--- src/rtl/keypad_pkg.sv ---
// keypad_pkg: shared state encoding, key map and reset constants for the keypad scanner
package keypad_pkg;

    typedef enum logic [1:0] {SCAN, DEBOUNCE, HELD} state_t;

    localparam logic [3:0] COLS_RESET = 4'b1110;

    // Indexed {row, col}; row 0 is the top row, col 0 the leftmost column
    localparam logic [3:0] KEY_CODES [0:15] = '{
        4'h1, 4'h2, 4'h3, 4'hA,
        4'h4, 4'h5, 4'h6, 4'hB,
        4'h7, 4'h8, 4'h9, 4'hC,
        4'hE, 4'h0, 4'hF, 4'hD
    };

    // Position of the lowest zero bit of an active-low one-cold vector
    function automatic logic [1:0] low_idx(input logic [3:0] v);
        return !v[0] ? 2'd0 : !v[1] ? 2'd1 : !v[2] ? 2'd2 : 2'd3;
    endfunction

endpackage

--- src/rtl/keypad_if.sv ---
// keypad_if: keypad matrix lines and decoded key outputs of the scanner
interface keypad_if;
    logic [3:0] rows;
    logic [3:0] cols;
    logic [3:0] s1;
    logic [3:0] s2;
    logic       key_valid;

    modport master (input rows, output cols, s1, s2, key_valid);
    modport slave  (output rows, input cols, s1, s2, key_valid);
endinterface

--- src/rtl/sync_2ff.sv ---
// sync_2ff: two-flop synchronizer with all-ones reset value
module sync_2ff #(
    parameter int WIDTH = 1
) (
    input  logic             clk,
    input  logic             reset,
    input  logic [WIDTH-1:0] d,
    output logic [WIDTH-1:0] q
);
    logic [WIDTH-1:0] meta_q;

    // Two-stage capture of an asynchronous input
    always_ff @(posedge clk or posedge reset) begin
        if (reset) begin
            meta_q <= '1;
            q      <= '1;
        end else begin
            meta_q <= d;
            q      <= meta_q;
        end
    end
endmodule

--- src/rtl/keypad_scanner.sv ---
// keypad_scanner: 4x4 keypad scan/debounce feeding s1/s2; define KEYPAD_REPEAT_EN for auto-repeat
module keypad_scanner
    import keypad_pkg::*;
#(
    parameter int SCAN_CYCLES     = 24000,
    parameter int DEBOUNCE_CYCLES = 480000,
    parameter int REPEAT_CYCLES   = 12000000
) (
    input  logic     clk,
    input  logic     reset,
    keypad_if.master kp
);
    localparam int SW = $clog2(SCAN_CYCLES);
    localparam int DW = $clog2(DEBOUNCE_CYCLES);
    localparam logic [SW-1:0] SCAN_LAST = SW'(SCAN_CYCLES - 1);
    localparam logic [DW-1:0] DEB_LAST  = DW'(DEBOUNCE_CYCLES - 1);

    state_t        state_q, state_d;
    logic [3:0]    cols_q, cols_d, row_q, row_d;
    logic [3:0]    s1_q, s1_d, s2_q, s2_d;
    logic          key_valid_q, key_valid_d;
    logic [SW-1:0] dwell_q, dwell_d;
    logic [DW-1:0] deb_q, deb_d;
    logic [3:0]    rs, code;
    logic          deb_done, accept, rep_fire;

    sync_2ff #(.WIDTH(4)) u_sync (.clk(clk), .reset(reset), .d(kp.rows), .q(rs));

    assign code     = KEY_CODES[{low_idx(row_q), low_idx(cols_q)}];
    assign deb_done = deb_q == DEB_LAST;

`ifdef KEYPAD_REPEAT_EN
    localparam int RW = $clog2(REPEAT_CYCLES);
    localparam logic [RW-1:0] REP_LAST = RW'(REPEAT_CYCLES - 1);
    logic [RW-1:0] rep_q, rep_d;

    // Repeat timer runs only while the accepted row line is still held low
    always_comb begin
        rep_fire = state_q == HELD && (rs | row_q) != 4'hF && rep_q == REP_LAST;
        rep_d    = (state_q == HELD && (rs | row_q) != 4'hF && !rep_fire) ? rep_q + 1'b1 : '0;
    end

    // Repeat timer register
    always_ff @(posedge clk or posedge reset) begin
        if (reset) rep_q <= '0;
        else       rep_q <= rep_d;
    end
`else
    assign rep_fire = 1'b0;
`endif

    // State, scan and output registers
    always_ff @(posedge clk or posedge reset) begin
        if (reset) begin
            state_q     <= SCAN;
            cols_q      <= COLS_RESET;
            row_q       <= 4'hF;
            dwell_q     <= '0;
            deb_q       <= '0;
            s1_q        <= 4'h0;
            s2_q        <= 4'h0;
            key_valid_q <= 1'b0;
        end else begin
            state_q     <= state_d;
            cols_q      <= cols_d;
            row_q       <= row_d;
            dwell_q     <= dwell_d;
            deb_q       <= deb_d;
            s1_q        <= s1_d;
            s2_q        <= s2_d;
            key_valid_q <= key_valid_d;
        end
    end

    // Next state: column dwell, single-key capture, press and release debounce
    always_comb begin
        state_d = state_q;
        cols_d  = cols_q;
        row_d   = row_q;
        dwell_d = dwell_q;
        deb_d   = deb_q;
        case (state_q)
            SCAN: begin
                dwell_d = dwell_q == SCAN_LAST ? '0 : dwell_q + 1'b1;
                if (dwell_q == SCAN_LAST && $onehot(~rs)) begin
                    state_d = DEBOUNCE;
                    row_d   = rs;
                    deb_d   = '0;
                end else if (dwell_q == SCAN_LAST) begin
                    cols_d = {cols_q[2:0], cols_q[3]};
                end
            end
            DEBOUNCE: begin
                if (rs != row_q) begin
                    state_d = SCAN;
                    dwell_d = '0;
                    cols_d  = {cols_q[2:0], cols_q[3]};
                end else begin
                    state_d = deb_done ? HELD : DEBOUNCE;
                    deb_d   = deb_done ? '0 : deb_q + 1'b1;
                end
            end
            HELD: begin
                deb_d = (rs != 4'hF || deb_done) ? '0 : deb_q + 1'b1;
                if (rs == 4'hF && deb_done) begin
                    state_d = SCAN;
                    dwell_d = '0;
                    cols_d  = {cols_q[2:0], cols_q[3]};
                end
            end
            default: state_d = SCAN;
        endcase
    end

    // Outputs: shift the new code in on an accepted press or a repeat
    always_comb begin
        accept      = state_q == DEBOUNCE && rs == row_q && deb_done;
        key_valid_d = accept || rep_fire;
        s1_d        = key_valid_d ? code : s1_q;
        s2_d        = key_valid_d ? s1_q : s2_q;
    end

    assign kp.cols      = cols_q;
    assign kp.s1        = s1_q;
    assign kp.s2        = s2_q;
    assign kp.key_valid = key_valid_q;
endmodule

--- src/flat_wrapper.sv ---
// flat-port wrapper written by rule: the top's interface ports become plain ports
module keypad_scanner_flat import keypad_pkg::*;
#(
    parameter int SCAN_CYCLES     = 24000,
    parameter int DEBOUNCE_CYCLES = 480000,
    parameter int REPEAT_CYCLES   = 12000000
)
  (clk, reset, kp_rows, kp_cols, kp_s1, kp_s2, kp_key_valid);
  keypad_if kp_i ();
  input  logic clk;
  input  logic reset;
  input wire logic [$bits(kp_i.rows)-1:0] kp_rows;
  output wire logic [$bits(kp_i.cols)-1:0] kp_cols;
  output wire logic [$bits(kp_i.s1)-1:0] kp_s1;
  output wire logic [$bits(kp_i.s2)-1:0] kp_s2;
  output wire logic [$bits(kp_i.key_valid)-1:0] kp_key_valid;
  assign kp_i.rows = kp_rows;
  assign kp_cols = kp_i.cols;
  assign kp_s1 = kp_i.s1;
  assign kp_s2 = kp_i.s2;
  assign kp_key_valid = kp_i.key_valid;
  keypad_scanner #(.SCAN_CYCLES(SCAN_CYCLES), .DEBOUNCE_CYCLES(DEBOUNCE_CYCLES), .REPEAT_CYCLES(REPEAT_CYCLES)) u_core (.clk(clk), .reset(reset), .kp(kp_i));
endmodule
--- config.mk ---
export PLATFORM = asap7
export DESIGN_NAME = keypad_scanner_flat
export DESIGN_NICKNAME = d
export VERILOG_FILES = /design/src/rtl/keypad_pkg.sv /design/src/rtl/keypad_if.sv /design/src/rtl/sync_2ff.sv /design/src/rtl/keypad_scanner.sv /design/src/flat_wrapper.sv
export SDC_FILE = /design/constraint.sdc
export NUM_CORES = 1
export LEC_CHECK = 0
export ABC_CLOCK_PERIOD_IN_PS = 780
export BUFFER_PORTS_ARGS = -buffer_cell BUFx2_ASAP7_75t_R
export CAP_MARGIN = 0
export CORE_MARGIN = 1.2
export CORE_UTILIZATION = 35
export CORNER = WC
export CTS_CLUSTER_DIAMETER = 10
export DETAILED_ROUTE_END_ITERATION = 6
export GPL_ROUTABILITY_DRIVEN = 0
export PLACE_DENSITY = 0.51
export SLEW_MARGIN = 20
export SYNTH_ARGS = -nofsm -noshare
export SYNTH_HDL_FRONTEND = slang
export SYNTH_HIERARCHICAL = 1
export SYNTH_MINIMUM_KEEP_SIZE = 0
export SYNTH_SLANG_ARGS = --single-unit
export TNS_END_PERCENT = 1
--- constraint.sdc ---
# times in ps, capacitances in fF
create_clock -name clk -period 780 [get_ports clk]
set_input_delay 78 -clock clk [delete_from_list [all_inputs] [get_ports clk]]
set_output_delay 78 -clock clk [all_outputs]
set_load 0.5 [all_outputs]
After elaboration in Yosys (flattened, before gate mapping)
Memories as Yosys holds them, arrays and structs flattened. A register that Yosys moved wholly into a read port is not among the register bits.
Cells that the tools add are included.

word-level totals
  input port bits = 6
  memories = 1
  output and inout port bits = 13
  bits in read-only memories = 64
  logic and storage cells = 69
  bits in latches = 0
  bits in registers = 57
  RAM bits = 0

operators by class
  shift-type cells = 0
  $mul = 0
  bitwise gates (word level) = 2
  reduce and logical (&&, ||, !) cells = 12
  add/subtract/negate cells = 5
  $lt $le $gt $ge = 0
  divide/modulo/power cells = 0
  equal/unequal tests = 15
  muxes and demuxes = 25

memory list
  memory            words  width  rd ports  clocked after memory_dff  wr ports  line                  RTL
  (name not given)  16     4      1         1                         0         keypad_scanner.sv:29  assign code = KEY_CODES[{low_idx(row_q), low_idx(cols_q)}];

operators with widths
  cell                                            number
  two-way mux 19 bit                              4
  one-hot mux 19 bit (3 select lines)             1
  two-way mux 15 bit                              3
  one-hot mux 15 bit (3 select lines)             1
  adder 19 x 1 -> 19 bit (second input constant)  1
  == test 19 bit (second input constant)          1
  two-way mux 2 bit                               8
  two-way mux 4 bit                               4
  adder 15 x 1 -> 15 bit (second input constant)  1
  == test 15 bit (second input constant)          1
  one-hot mux 4 bit (3 select lines)              1
  != test 2 x 1 -> 1 bit (second input constant)  4
  one-hot mux 2 bit (3 select lines)              1
  AND reduction 3 bit                             2
  inverter 4 -> 5 bit                             1
  AND reduction 5 bit                             1
  adder 1 x 1 -> 2 bit                            2
  == test 4 bit                                   1
  == test 4 bit (second input constant)           1
  logical AND 1 bit                               4
  != test 2 bit (second input constant)           2
  != test 4 bit                                   1
  != test 4 bit (second input constant)           1
  inverter 4 bit                                  1
  other kinds (9)                                 11

Logic depth before layout (Yosys ltp)
Gate-level depths: netlist of the first run.

  word-level depth = 7
  depth in mapped cells = 9
  depth with buffers taken out = 7

Modules after synthesis
Netlist of the first run, hierarchy kept.

modules (own cells, without submodules)
  module          cells an instance  instances  area each (sq um)  seq. area each (sq um)
  keypad_scanner  379                1          51.292             20.091
  sync_2ff        18                 1          3.732              3.033

Least setup slack after synthesis of the first run
No wires, ideal clock.

  path type = reg2reg
  start = register u_core.dwell_q[0]
  end = register u_core.deb_q[4]
  required time = 739.5 ps
  cell stages (with the launch flop) = 9
  slack = 243.1 ps
  arrival = 496.4 ps
  library setup time = 40.5 ps
  period minus slack after synthesis = 536.9 ps
  cells stage by stage = DFFASRHQNx1 -> OR3x1 -> OR5x2 -> NOR2x1 -> AOI21x1 -> OR3x1 -> BUFx3 -> BUFx4f -> OAI22x1

on the way
  longest elaborated chain between the ends = 4

RTL lines
  what                                     line                  RTL
  start, declared                          keypad_scanner.sv:22  logic [SW-1:0] dwell_q, dwell_d;
  start signal, assigned                   keypad_scanner.sv:67  dwell_q <= dwell_d;
  == test 15 bit                           keypad_scanner.sv:85  if (dwell_q == SCAN_LAST && $onehot(~rs)) begin
  logical AND 1 bit                        keypad_scanner.sv:85
  != test 2 x 1 -> 1 bit (no source line)  -
  AND reduction 3 bit (no source line)     -
  end signal, assigned                     keypad_scanner.sv:59  deb_q <= '0;
  end signal, assigned                     keypad_scanner.sv:68  deb_q <= deb_d;
  end, declared                            keypad_scanner.sv:23  logic [DW-1:0] deb_q, deb_d;

Every way passes these cells.
A chain may end at the register's enable or synchronous reset.

Worst setup path in the final report of the first run
  start = register u_core.state_q[0]
  end = register u_core.deb_q[4]

on the way
  longest elaborated chain between the ends = 3

RTL lines
  what                                                          line                  RTL
  start, declared                                               keypad_scanner.sv:18  state_t state_q, state_d;
  start signal, assigned                                        keypad_scanner.sv:64  state_q <= state_d;
  == test 2 x 1 -> 1 bit, or another cell as far along          keypad_scanner.sv:82  case (state_q)
  != test 2 bit (no source line), or another cell as far along  -
  AND reduction 3 bit (no source line)                          -

Several ways; a longest one is shown, not always the timed one.

==> reports/qor.csv, run 1 <==
stage,metric,value,unit
run_status,status,completed,
clocking,post_cts.repair.setup_buffers,0,
critical_path,max_stage_delay,147,ps
floorplanning,row_count,45,
finish,area_delta_synth_final,12.64,%
critical_path,reg2reg_from,u_core/state_q[0],
clocking,cts_hold_buf,5,
power,ir_drop,0.6741,mV
logic_synthesis,yosysSeqAreaShare,42.02,%
critical_path,cp-end-kind,flop,
finish,multi_input_area,26.78,um^2
clocking,cts_made_buffers,9,
clocking,cts.sinks,61,
critical_path,reg2regPathDepth,8,
floorplanning,fp.dieArea,223.1,um^2
route,finalWirelength,1.081,mm
floorplanning,die_w,14.94,um
floorplanning,ios,19,
logic_synthesis,synth_async_sr_flop_share,100.0,%
floorplanning,dieHeight,14.94,um
logic_synthesis,synth-seq-cells,61,
logic_synthesis,ys_types,39,
clocking,cts_resized,0,
global_route,grt_usage,6.064,%
clocking,path_clk_slew,31,ps
critical_path,timing.rr.end,u_core/deb_q[4],
worst_hold_path,hold_path.class,input port to flop,
critical_path,critPathMaxFanout,19,
logic_synthesis,netlist_instances,397,
timing,finalCriticalPeriod,608.6,ps
timing,min_period_over_period,78.03,%
clocking,cts_tree,built,
power,p_leak,690.3,nW
route,wl_per_cell,1.920,um
critical_path,critPathCapture,u_core/deb_q[4],
finish,nets,474,
clocking,cts-root-buf,BUFx4,
critical_path,cp.arrival,666,ps
clocking,cts_max_level,3,
timing,fin_skew,6.299,ps
timing,maxSlewViolCount,0,
place,io_buffers,18,
critical_path,slowest_stage,DFFASRHQNx1,
route,dr_total_vias,3957,
finish,num-fill-cells,787,
logic_synthesis,avgSynthCellArea,0.1386,um^2
critical_path,critPathLaunchType,flop,
logic_synthesis,post_synth_instance_area,55.03,um^2
critical_path,r2r_setup_slack,171,ps
timing,setup_violations,0,
global_route,grt-ovfl-total,0,
route,drc,0,
logic_synthesis,synth_flop_cell,DFFASRHQNx1,
floorplanning,start_util,36.31,%
finish,layout_common_cells,"DFFASRHQNx1, TIEHIx1, INVx1, NAND2x1, BUFx2",
power,powerDensity,1753,nW/um^2
timing,slew_headroom,33.49,%
critical_path,path_cells,INVx1 -> AND2x2 -> AO21x1 -> OAI21x1 -> OR3x1 -> BUFx4f -> BUFx4f -> OAI22x1,
route,ant_nets,0,
critical_path,crit_path_start,u_core/state_q[0],
logic_synthesis,synth_warnings,34,
finish,regArea,23.12,um^2
job,drv_cap,0,
clocking,cts.path.max_buffers,2,
finish,n_antenna_cell,0,
critical_path,cpMostUsedCell,BUFx4f,
global_route,grt_max_degree,34,
critical_path,worstPathRequired,838,ps
global_route,grt_pass1_vias,3477,
timing,tns,0,ps
timing,max_freq,1643,MHz
clocking,clock_latency,92,ps
finish,drive_gt1_share,25.16,%
global_route,grt_pass1_wl,1.745,mm
route,routed_via_density,7.028,
critical_path,worstSetupPathType,flop to flop,
place,dp_hpwl,749.4,um
timing,hold_viol,0,
route,drt-pass1-iter-count,4,
timing,worst_pin_slew,212.8,ps
route,drt-initial-drc-count,159,
floorplanning,coreArea,151.6,um^2
finish,post-route-util,40.89,%
timing,grt_setup_unrepaired,false,
## cell type report
type	instances	share of cell area (%)
multi-input cells	249	43.21
flip-flops and latches	61	37.31
inverters	60	4.705
tie cells	61	4.305
well taps	90	4.234
repair buffers	26	3.199
clock buffers	14	2.776
clock inverters	2	0.2588
## Yosys cell counts, types with 2 or more instances
cell / instances / share of area (%)
AO22x1: 2 / 0.48
AND2x2: 15 / 2.4
TIEHIx1: 2 / 0.16
XOR2x2: 5 / 1.5
AND3x1: 10 / 1.6
OR3x1: 23 / 3.7
INVx1: 51 / 4.1
NAND2x1: 27 / 4.3
INVx3: 9 / 1.2
AO21x1: 13 / 2.1
BUFx6f: 3 / 0.79
OR2x4: 2 / 0.42
OA21x2: 17 / 3.2
NAND3x1: 2 / 0.58
AO32x1: 3 / 0.64
OAI21x1: 13 / 2.8
AOI21x1: 11 / 2.3
OR5x1: 8 / 1.7
AND5x1: 2 / 0.42
OA211x2: 14 / 3.0
NOR3x1: 2 / 0.58
BUFx3: 4 / 0.64
DFFASRHQNx1: 61 / 42
OR2x2: 7 / 1.1
AND4x1: 11 / 2.0
OAI22x1: 20 / 5.3
OR4x1: 16 / 3.0
NOR2x1: 12 / 1.9
OR5x2: 3 / 0.72
AOI211x1: 4 / 1.3
BUFx2: 17 / 2.3
## per-layer routing
metal  global-route usage [%]  routed length [um]  up-vias
M5                      2.312                  32        0
M2                      14.19                 456     2259
M3                      11.27                 516      194
M1                          -                   -     1472
M4                      1.957                  74       32
M7                          0                   0        -
M6                          0                   0        0
## registers in the layout, indices dropped and copies added (netlist names)
register	count
u_core/u_sync/q	4
u_core/row_q	4
u_core/deb_q	19
u_core/u_sync/meta_q	4
u_core/state_q	2
u_core/kp.cols	4
u_core/kp.s1	4
u_core/kp.key_valid	1
u_core/dwell_q	15
u_core/kp.s2	4
## cell families (layout without fill, tap and decap cells)
logic type	Yosys count	in the layout	share of synthesized area, %
simple gates	141	141	24.59
flops	61	61	42.02
buf+inv	85	102	9.141
xor+xnor	7	7	2.067
other cells	2	61	0.1590
compound gates	101	101	22.02
## critical path, delay by kind of cell, from the launching register on
family | cells | cell delay [ps]
DFF | 1 | 147
buffers and inverters | 3 | 147
AOI/OAI and AO/OA | 3 | 152
and+or+nand+nor | 2 | 122
## report_power, final
part | internal (mW) | leakage [nW] | total (mW) | switching, mW
Combinational | 0.00159 | 539 | 0.00651 | 0.00438
Sequential | 0.0430 | 119 | 0.0434 | 0.000351
Clock | 0.0323 | 32.4 | 0.0587 | 0.0264
## worst min-delay path by stage
stage / startpoint / end / slack (ps) / cells after the start
after CTS: kp_rows[1] / u_core/u_sync/meta_q[1] / 6 / 2
after floorplan: reset / u_core/u_sync/meta_q[0] / 59 / 1
after global placement: u_core/u_sync/meta_q[1] / u_core/u_sync/q[1] / 74 / 1
after global routing: kp_rows[2] / u_core/u_sync/meta_q[2] / 0.2 / 2
final: kp_rows[2] / u_core/u_sync/meta_q[2] / 11 / 2
after detailed placement: u_core/u_sync/meta_q[3] / u_core/u_sync/q[3] / 75 / 1
## per-stage QoR
step	power, mW	hold slack (ps)	cells	instance area [um^2]	worst slack [ps]
detailed placement	0.05080	74.75	542	59.73	179.0
global placement	0.05075	74.36	540	59.50	173.6
CTS	0.1098	5.568	563	61.98	175.5
finish	0.1086	11.03	563	61.98	171.4
floorplan	0.04981	59.14	456	57.61	243.1
global route	0.1128	0.2313	563	61.98	149.3
No activity file was read; power rests on OpenSTA's default activity.
==> run 2: changes to the inputs <==
--- a/config.mk
+++ b/config.mk
@@ -5,7 +5,7 @@
 export SDC_FILE = /design/constraint.sdc
 export NUM_CORES = 1
 export LEC_CHECK = 0
-export ABC_CLOCK_PERIOD_IN_PS = 780
+export ABC_CLOCK_PERIOD_IN_PS = 600
 export BUFFER_PORTS_ARGS = -buffer_cell BUFx2_ASAP7_75t_R
 export CAP_MARGIN = 0
 export CORE_MARGIN = 1.2
==> constraint.sdc (replaced) <==
# times in ps, capacitances in fF
create_clock -name clk -period 600 [get_ports clk]
set_input_delay 60 -clock clk [delete_from_list [all_inputs] [get_ports clk]]
set_output_delay 60 -clock clk [all_outputs]
set_load 0.5 [all_outputs]
==> run 2 against run 1 <==
  * Global-route usage grew 0.14 points
  * First-iteration DRC count shrank 42%
  * Sequential share of layout area shrank 0.91 points
  * Clock skew grew 0.45 ps
  * Combinational power grew 34%
  * Core utilization grew 1.0 points
  * Clock-buffer cell count grew 1
  * Die area is the same
  * Clock power grew 40%
  * Total power grew 36%
  * Largest power group unchanged
==> reports/qor.csv, run 2 (same netlist as run 1, synthesis figures left out) <==
stage,metric,value,unit,change
critical_path,slowest_stage,DFFASRHQNx1,,
timing,grt_setup_unrepaired,false,,
clocking,cts.sinks,61,,unchanged
finish,top_regs,"u_core/deb_q (19), u_core/dwell_q (15)",,
power,sw_frac_of_total,27.59,%,-1.0 points
timing,holdWs,9.395,ps,-1.638 ps
power,p_int,0.1061,mW,+38%
timing,hold_viol,0,,unchanged
floorplanning,start_util,36.31,%,unchanged
clocking,cts_tree,built,,
timing,tns,0,ps,unchanged
clocking,cts_max_level,3,,unchanged
route,drt-pass1-iter-count,4,,unchanged
global_route,grt-ovfl-total,0,,unchanged
power,switchingPower,0.04072,mW,+31%
floorplanning,ios,19,,unchanged
critical_path,critPathLaunchType,flop,,
global_route,grt_max_degree,35,,+2.9%
finish,largest_reg_flops,19,,unchanged
critical_path,cp-end-kind,flop,,
global_route,grt_usage,6.206,%,+0.14 points
critical_path,cp_num_buf_inv,0,,-3
finish,multi_input_area,26.78,um^2,unchanged
timing,maxSlewViolCount,0,,unchanged
route,dr_total_vias,3964,,+0.18%
finish,layout_common_cells,"DFFASRHQNx1, TIEHIx1, INVx1, BUFx2, NAND2x1",,
critical_path,path_delay_family,simple AND/OR/NAND/NOR gates,,
worst_hold_path,hold_path.class,input port to async pin,,
power,clock_power_share,55.9,%,+1.9 points
finish,num-fill-cells,811,,+3.0%
clocking,post_cts.repair.setup_buffers,0,,unchanged
critical_path,path_cells,OR5x2 -> OR2x4 -> OR5x1 -> OR3x1 -> NAND2x1 -> OA21x2,,
critical_path,worstPathRequired,661,ps,-177 ps
job,drv_cap,0,,unchanged
timing,max_freq,1802,MHz,+9.6%
timing,setup_violations,0,,unchanged
power,power_frac_comb,5.9,%,about the same
clocking,clock_latency,91,ps,about the same
finish,n_antenna_cell,0,,unchanged
floorplanning,dieHeight,14.94,um,unchanged
critical_path,reg2regPathDepth,6,,-2
finish,drive_gt1_share,28.19,%,+3.0 points
floorplanning,row_count,45,,unchanged
timing,slew_headroom,45.69,%,+12 points
run_status,status,completed,,
timing,fin_skew,6.750,ps,+0.4512 ps
clocking,cts_made_buffers,9,,unchanged
place,dp_hpwl,789.5,um,+5.4%
power,ir_drop,1.368,mV,+100%
critical_path,cp.depth,6,,-2
critical_path,worstSetupPathType,flop to flop,,
power,seq_power_share,38.2,%,-1.8 points
route,drc,0,,unchanged
route,routed_via_density,6.799,,-3.3%
power,powerDensity,2323,nW/um^2,+33%
clocking,path_clk_slew,31,ps,about the same
finish,regArea,23.12,um^2,unchanged
route,drt-initial-drc-count,92,,-42%
clocking,cts_resized,0,,unchanged
finish,nets,494,,+4.2%
floorplanning,fp.dieArea,223.1,um^2,unchanged
timing,min_period_over_period,92.51,%,+14 points
global_route,grt_pass1_vias,3661,,+5.3%
floorplanning,die_w,14.94,um,unchanged
finish,area_delta_synth_final,15.45,%,
clocking,cts.path.max_buffers,2,,unchanged
clocking,cts-root-buf,BUFx4,,
finish,regMostFlops,u_core/deb_q,,
critical_path,r2r_setup_slack,45,ps,-126 ps
critical_path,reg2reg_from,u_core/dwell_q[1],,
timing,finalCriticalPeriod,555.1,ps,-53.51 ps
critical_path,max_stage_delay,117,ps,-30 ps
critical_path,timing.rr.end,u_core/row_q[0],,
critical_path,cp.arrival,616,ps,-51 ps
floorplanning,coreArea,151.6,um^2,unchanged
route,wl_per_cell,1.887,um,-1.7%
global_route,grt_pass1_wl,1.798,mm,+3.0%
route,ant_nets,0,,unchanged
power,p_leak,722.7,nW,+4.7%
timing,worst_pin_slew,173.8,ps,-39.05 ps
critical_path,critPathMaxFanout,9,,-10
place,io_buffers,18,,unchanged
route,finalWirelength,1.100,mm,+1.8%
==> run 2: cell count changes in the layout (fill, tap and decap cells not counted), sizes merged <==
cell	delta
BUF	+21
INV	-1
==> run 2: through the flow <==
stage	utilization, %	std cells	power (mW)	cell area (um^2)	worst slack [ps]
5_1_grt	41.91	583	0.1531	63.53	29.07
3_3_place_gp	40.13	558	0.06584	60.83	50.23
4_1_cts	41.91	583	0.1492	63.53	43.05
6_report	41.91	583	0.1476	63.53	44.92
2_1_floorplan	-	456	0.06455	57.61	63.09
3_5_place_dp	40.13	558	0.06591	60.83	48.43
==> run 2: how the worst max path moves through the flow <==
stage,start,to
after floorplan,u_core/dwell_q[0],u_core/deb_q[4]
after global placement,u_core/dwell_q[1],u_core/row_q[2]
after detailed placement,u_core/dwell_q[1],u_core/row_q[1]
after CTS,u_core/dwell_q[1],u_core/row_q[0]
after global routing,u_core/dwell_q[1],u_core/row_q[1]
final,u_core/dwell_q[1],u_core/row_q[0]
==> run 2: cell type report <==
type / count / share of cell area (%)
multi-input cells: 249 / 42.16
flip-flops and latches: 61 / 36.40
repair buffers: 46 / 5.302
inverters: 60 / 4.590
tie cells: 61 / 4.200
well taps: 90 / 4.131
clock buffers: 15 / 3.076
clock inverters: 1 / 0.1377
==> run 2: power by group through the flow <==
stage               registers (mW)  logic (mW)  clock network, mW
CTS                         0.0564     0.00867             0.0841
finish                      0.0564     0.00871             0.0824
global route                0.0564     0.00950             0.0872
detailed placement          0.0580     0.00792                  0
floorplan                   0.0580     0.00656                  0
global placement            0.0580     0.00787                  0
==> run 2: repair_timing <==
action,CTS,global route
hold buffers,9,0
endpoints found under the setup margin,0,0
hold endpoints to repair,12,0
==> run 2: per-layer routing <==
layer	GRT usage, %	part of all wire [%]	routed length [um]
M7	0	0	0
M6	0	0	0
M5	1.511	1.9	21
M4	2.080	5.6	62
M3	12.23	50	549
M2	14.37	42	467
==> run 2: tightest hold or removal path, cell delays in order <==
cell and delay (ps):
BUFx2 23, BUFx2 33, INVx3 25
==> run 3: changes to the inputs <==
--- a/config.mk
+++ b/config.mk
@@ -11,6 +11,7 @@
 export CORE_MARGIN = 1.2
 export CORE_UTILIZATION = 35
 export CORNER = WC
+export CTS_BUF_LIST = BUFx8_ASAP7_75t_R
 export CTS_CLUSTER_DIAMETER = 10
 export DETAILED_ROUTE_END_ITERATION = 6
 export GPL_ROUTABILITY_DRIVEN = 0
==> run 3 against run 2 <==
  * Total power is 2.4% higher
  * Register-to-register slack improved by 3 ps
  * Critical path type unchanged
  * Combinational power is 4.0% lower
  * Largest cell class unchanged
  * Highest routed layer unchanged
  * Clock skew fell by 1.8 ps
  * Design area down 0.16%
  * Maximum frequency grew 0.54%
  * Worst hold slack improved by 1.4 ps
  * Sequential share of layout area grew 0.059 points
  * Sequential power barely moved
==> reports/qor.csv, run 3 (same netlist as run 1, synthesis figures left out) <==
stage,metric,value,unit,change
route,drc,0,,unchanged
critical_path,critPathLaunchType,flop,,
route,ant_nets,0,,unchanged
power,switchingPower,0.04193,mW,+3.0%
power,p_leak,722.6,nW,about the same
power,sw_frac_of_total,27.74,%,+0.15 points
place,dp_hpwl,789.5,um,unchanged
floorplanning,start_util,36.31,%,unchanged
clocking,post_cts.repair.setup_buffers,0,,unchanged
power,ir_drop,1.628,mV,+19%
clocking,cts-root-buf,BUFx8,,
critical_path,critPathMaxFanout,9,,unchanged
route,dr_wl_m4,60,um,-3.2%
run_status,status,completed,,
finish,layout_common_cells,"DFFASRHQNx1, TIEHIx1, INVx1, BUFx2, NAND2x1",,
floorplanning,die_w,14.94,um,unchanged
worst_hold_path,hold_path.class,input port to flop,,
timing,hold_viol,0,,unchanged
floorplanning,coreArea,151.6,um^2,unchanged
timing,setup_slack,47.90,ps,+2.983 ps
timing,maxSlewViolCount,0,,unchanged
clocking,cts_tree,built,,
route,top_layer,M5,,
power,power_frac_comb,5.5,%,-0.4 points
floorplanning,row_count,45,,unchanged
finish,n_antenna_cell,0,,unchanged
floorplanning,dieHeight,14.94,um,unchanged
timing,setup_violations,0,,unchanged
critical_path,r2r_setup_slack,48,ps,+3 ps
global_route,grt_pass1_wl,1.782,mm,-0.89%
timing,finalCriticalPeriod,552.1,ps,-2.983 ps
global_route,grt_usage,6.145,%,-0.061 points
finish,largest_reg_flops,19,,unchanged
job,drv_cap,0,,unchanged
place,post_dp_cell_area,60.83,um^2,unchanged
finish,num-fill-cells,809,,-0.25%
global_route,grt_max_degree,35,,unchanged
finish,fin_area,63.42,um^2,-0.16%
power,power,0.1511,mW,+2.4%
power,powerDensity,2383,nW/um^2,+2.6%
critical_path,worstPathRequired,644,ps,-17 ps
finish,area_delta_synth_final,15.26,%,
clocking,path_clk_slew,21,ps,-10 ps
route,drt-pass1-iter-count,4,,unchanged
route,drt-initial-drc-count,98,,+6.5%
clocking,cts.sinks,61,,unchanged
timing,fin_skew,4.983,ps,-1.767 ps
clocking,cts_hold_buf,5,,-4
place,pre_cts_ws,48.43,ps,unchanged
route,wl_per_cell,1.886,um,about the same
route,wl_m3,543,um,-1.1%
power,seq_power_share,37.5,%,-0.7 points
clocking,clock_latency,76,ps,-16 ps
power,clock_power_share,56.9,%,+1.0 points
clocking,cts_made_buffers,9,,unchanged
route,finalWirelength,1.092,mm,-0.73%
finish,final_cells,579,,-0.69%
floorplanning,fp.dieArea,223.1,um^2,unchanged
critical_path,cp.arrival,596,ps,-20 ps
route,routed_via_density,6.800,,about the same
power,p_int,0.1085,mW,+2.2%
timing,max_freq,1811,MHz,+0.54%
timing,slew_headroom,45.91,%,+0.22 points
critical_path,worstSetupPathType,flop to flop,,
global_route,grt-ovfl-total,0,,unchanged
place,placed_cells,558,,unchanged
clocking,cts.path.max_buffers,2,,unchanged
finish,drive_gt1_share,27.40,%,-0.79 points
place,io_buffers,18,,unchanged
finish,nets,490,,-0.81%
floorplanning,ios,19,,unchanged
timing,worst_pin_slew,173.1,ps,-0.6939 ps
timing,min_period_over_period,92.02,%,-0.50 points
timing,grt_setup_unrepaired,false,,
route,wl_m2,463,um,-0.86%
critical_path,cp-end-kind,flop,,
clocking,cts_resized,0,,unchanged
timing,tns,0,ps,unchanged
finish,top_regs,"u_core/deb_q (19), u_core/dwell_q (15)",,
global_route,grt_pass1_vias,3644,,-0.46%
finish,regMostFlops,u_core/deb_q,,
clocking,cts_max_level,3,,unchanged
route,dr_total_vias,3937,,-0.68%
==> run 3: worst paths after layout <==
kind / startpoint / end / depth (start not counted)
max in group asynchronous: reset / u_core/deb_q[6] / 4
worst max-delay path: u_core/dwell_q[1] / u_core/row_q[0] / 6
worst max register to register: u_core/dwell_q[1] / u_core/row_q[0] / 6
worst min register to register: u_core/u_sync/meta_q[1] / u_core/u_sync/q[1] / 1
worst min-delay path: kp_rows[2] / u_core/u_sync/meta_q[2] / 2
min in group asynchronous: reset / u_core/u_sync/meta_q[3] / 3
==> run 3: per-layer routing <==
layer | up-vias | track usage, %
M7 | - | 0
M1 | 1504 | -
M2 | 2266 | 14.33
M6 | 0 | 0
M5 | 0 | 1.730
M3 | 141 | 12.08
M4 | 26 | 1.765
==> run 3: layout make-up <==
cell class	count	area, um^2	area share (%)
clock inverter	5	0.3062	0.4828
inverter	60	2.916	4.598
tie	61	2.668	4.207
clock buffer	11	1.925	3.034
multi-input combinational	249	26.78	42.23
sequential	61	23.12	36.46
tap	90	2.624	4.138
timing repair buffer	42	3.076	4.851
==> run 3: through the flow <==
step / hold WS [ps] / utilization, %
global route: 6.508 / 41.85
global placement: 66.96 / 40.13
detailed placement: 66.91 / 40.13
finish: 10.83 / 41.85
floorplan: 41.14 / -
CTS: 9.095 / 41.85
==> run 3: critical path: stages, from the launching register on <==
cell	delay, ps
DFFASRHQNx1	114
OR5x2	106
OR2x4	60
OR5x1	83
OR3x1	90
NAND2x1	31
OA21x2	36
==> run 3: power by group through the flow <==
stage / registers, mW / clock network (mW) / logic, mW
final: 0.0567 / 0.0860 / 0.00836
after floorplan: 0.0580 / 0 / 0.00656
after global placement: 0.0580 / 0 / 0.00787
after CTS: 0.0567 / 0.0879 / 0.00834
after global routing: 0.0567 / 0.0908 / 0.00912
after detailed placement: 0.0580 / 0 / 0.00792
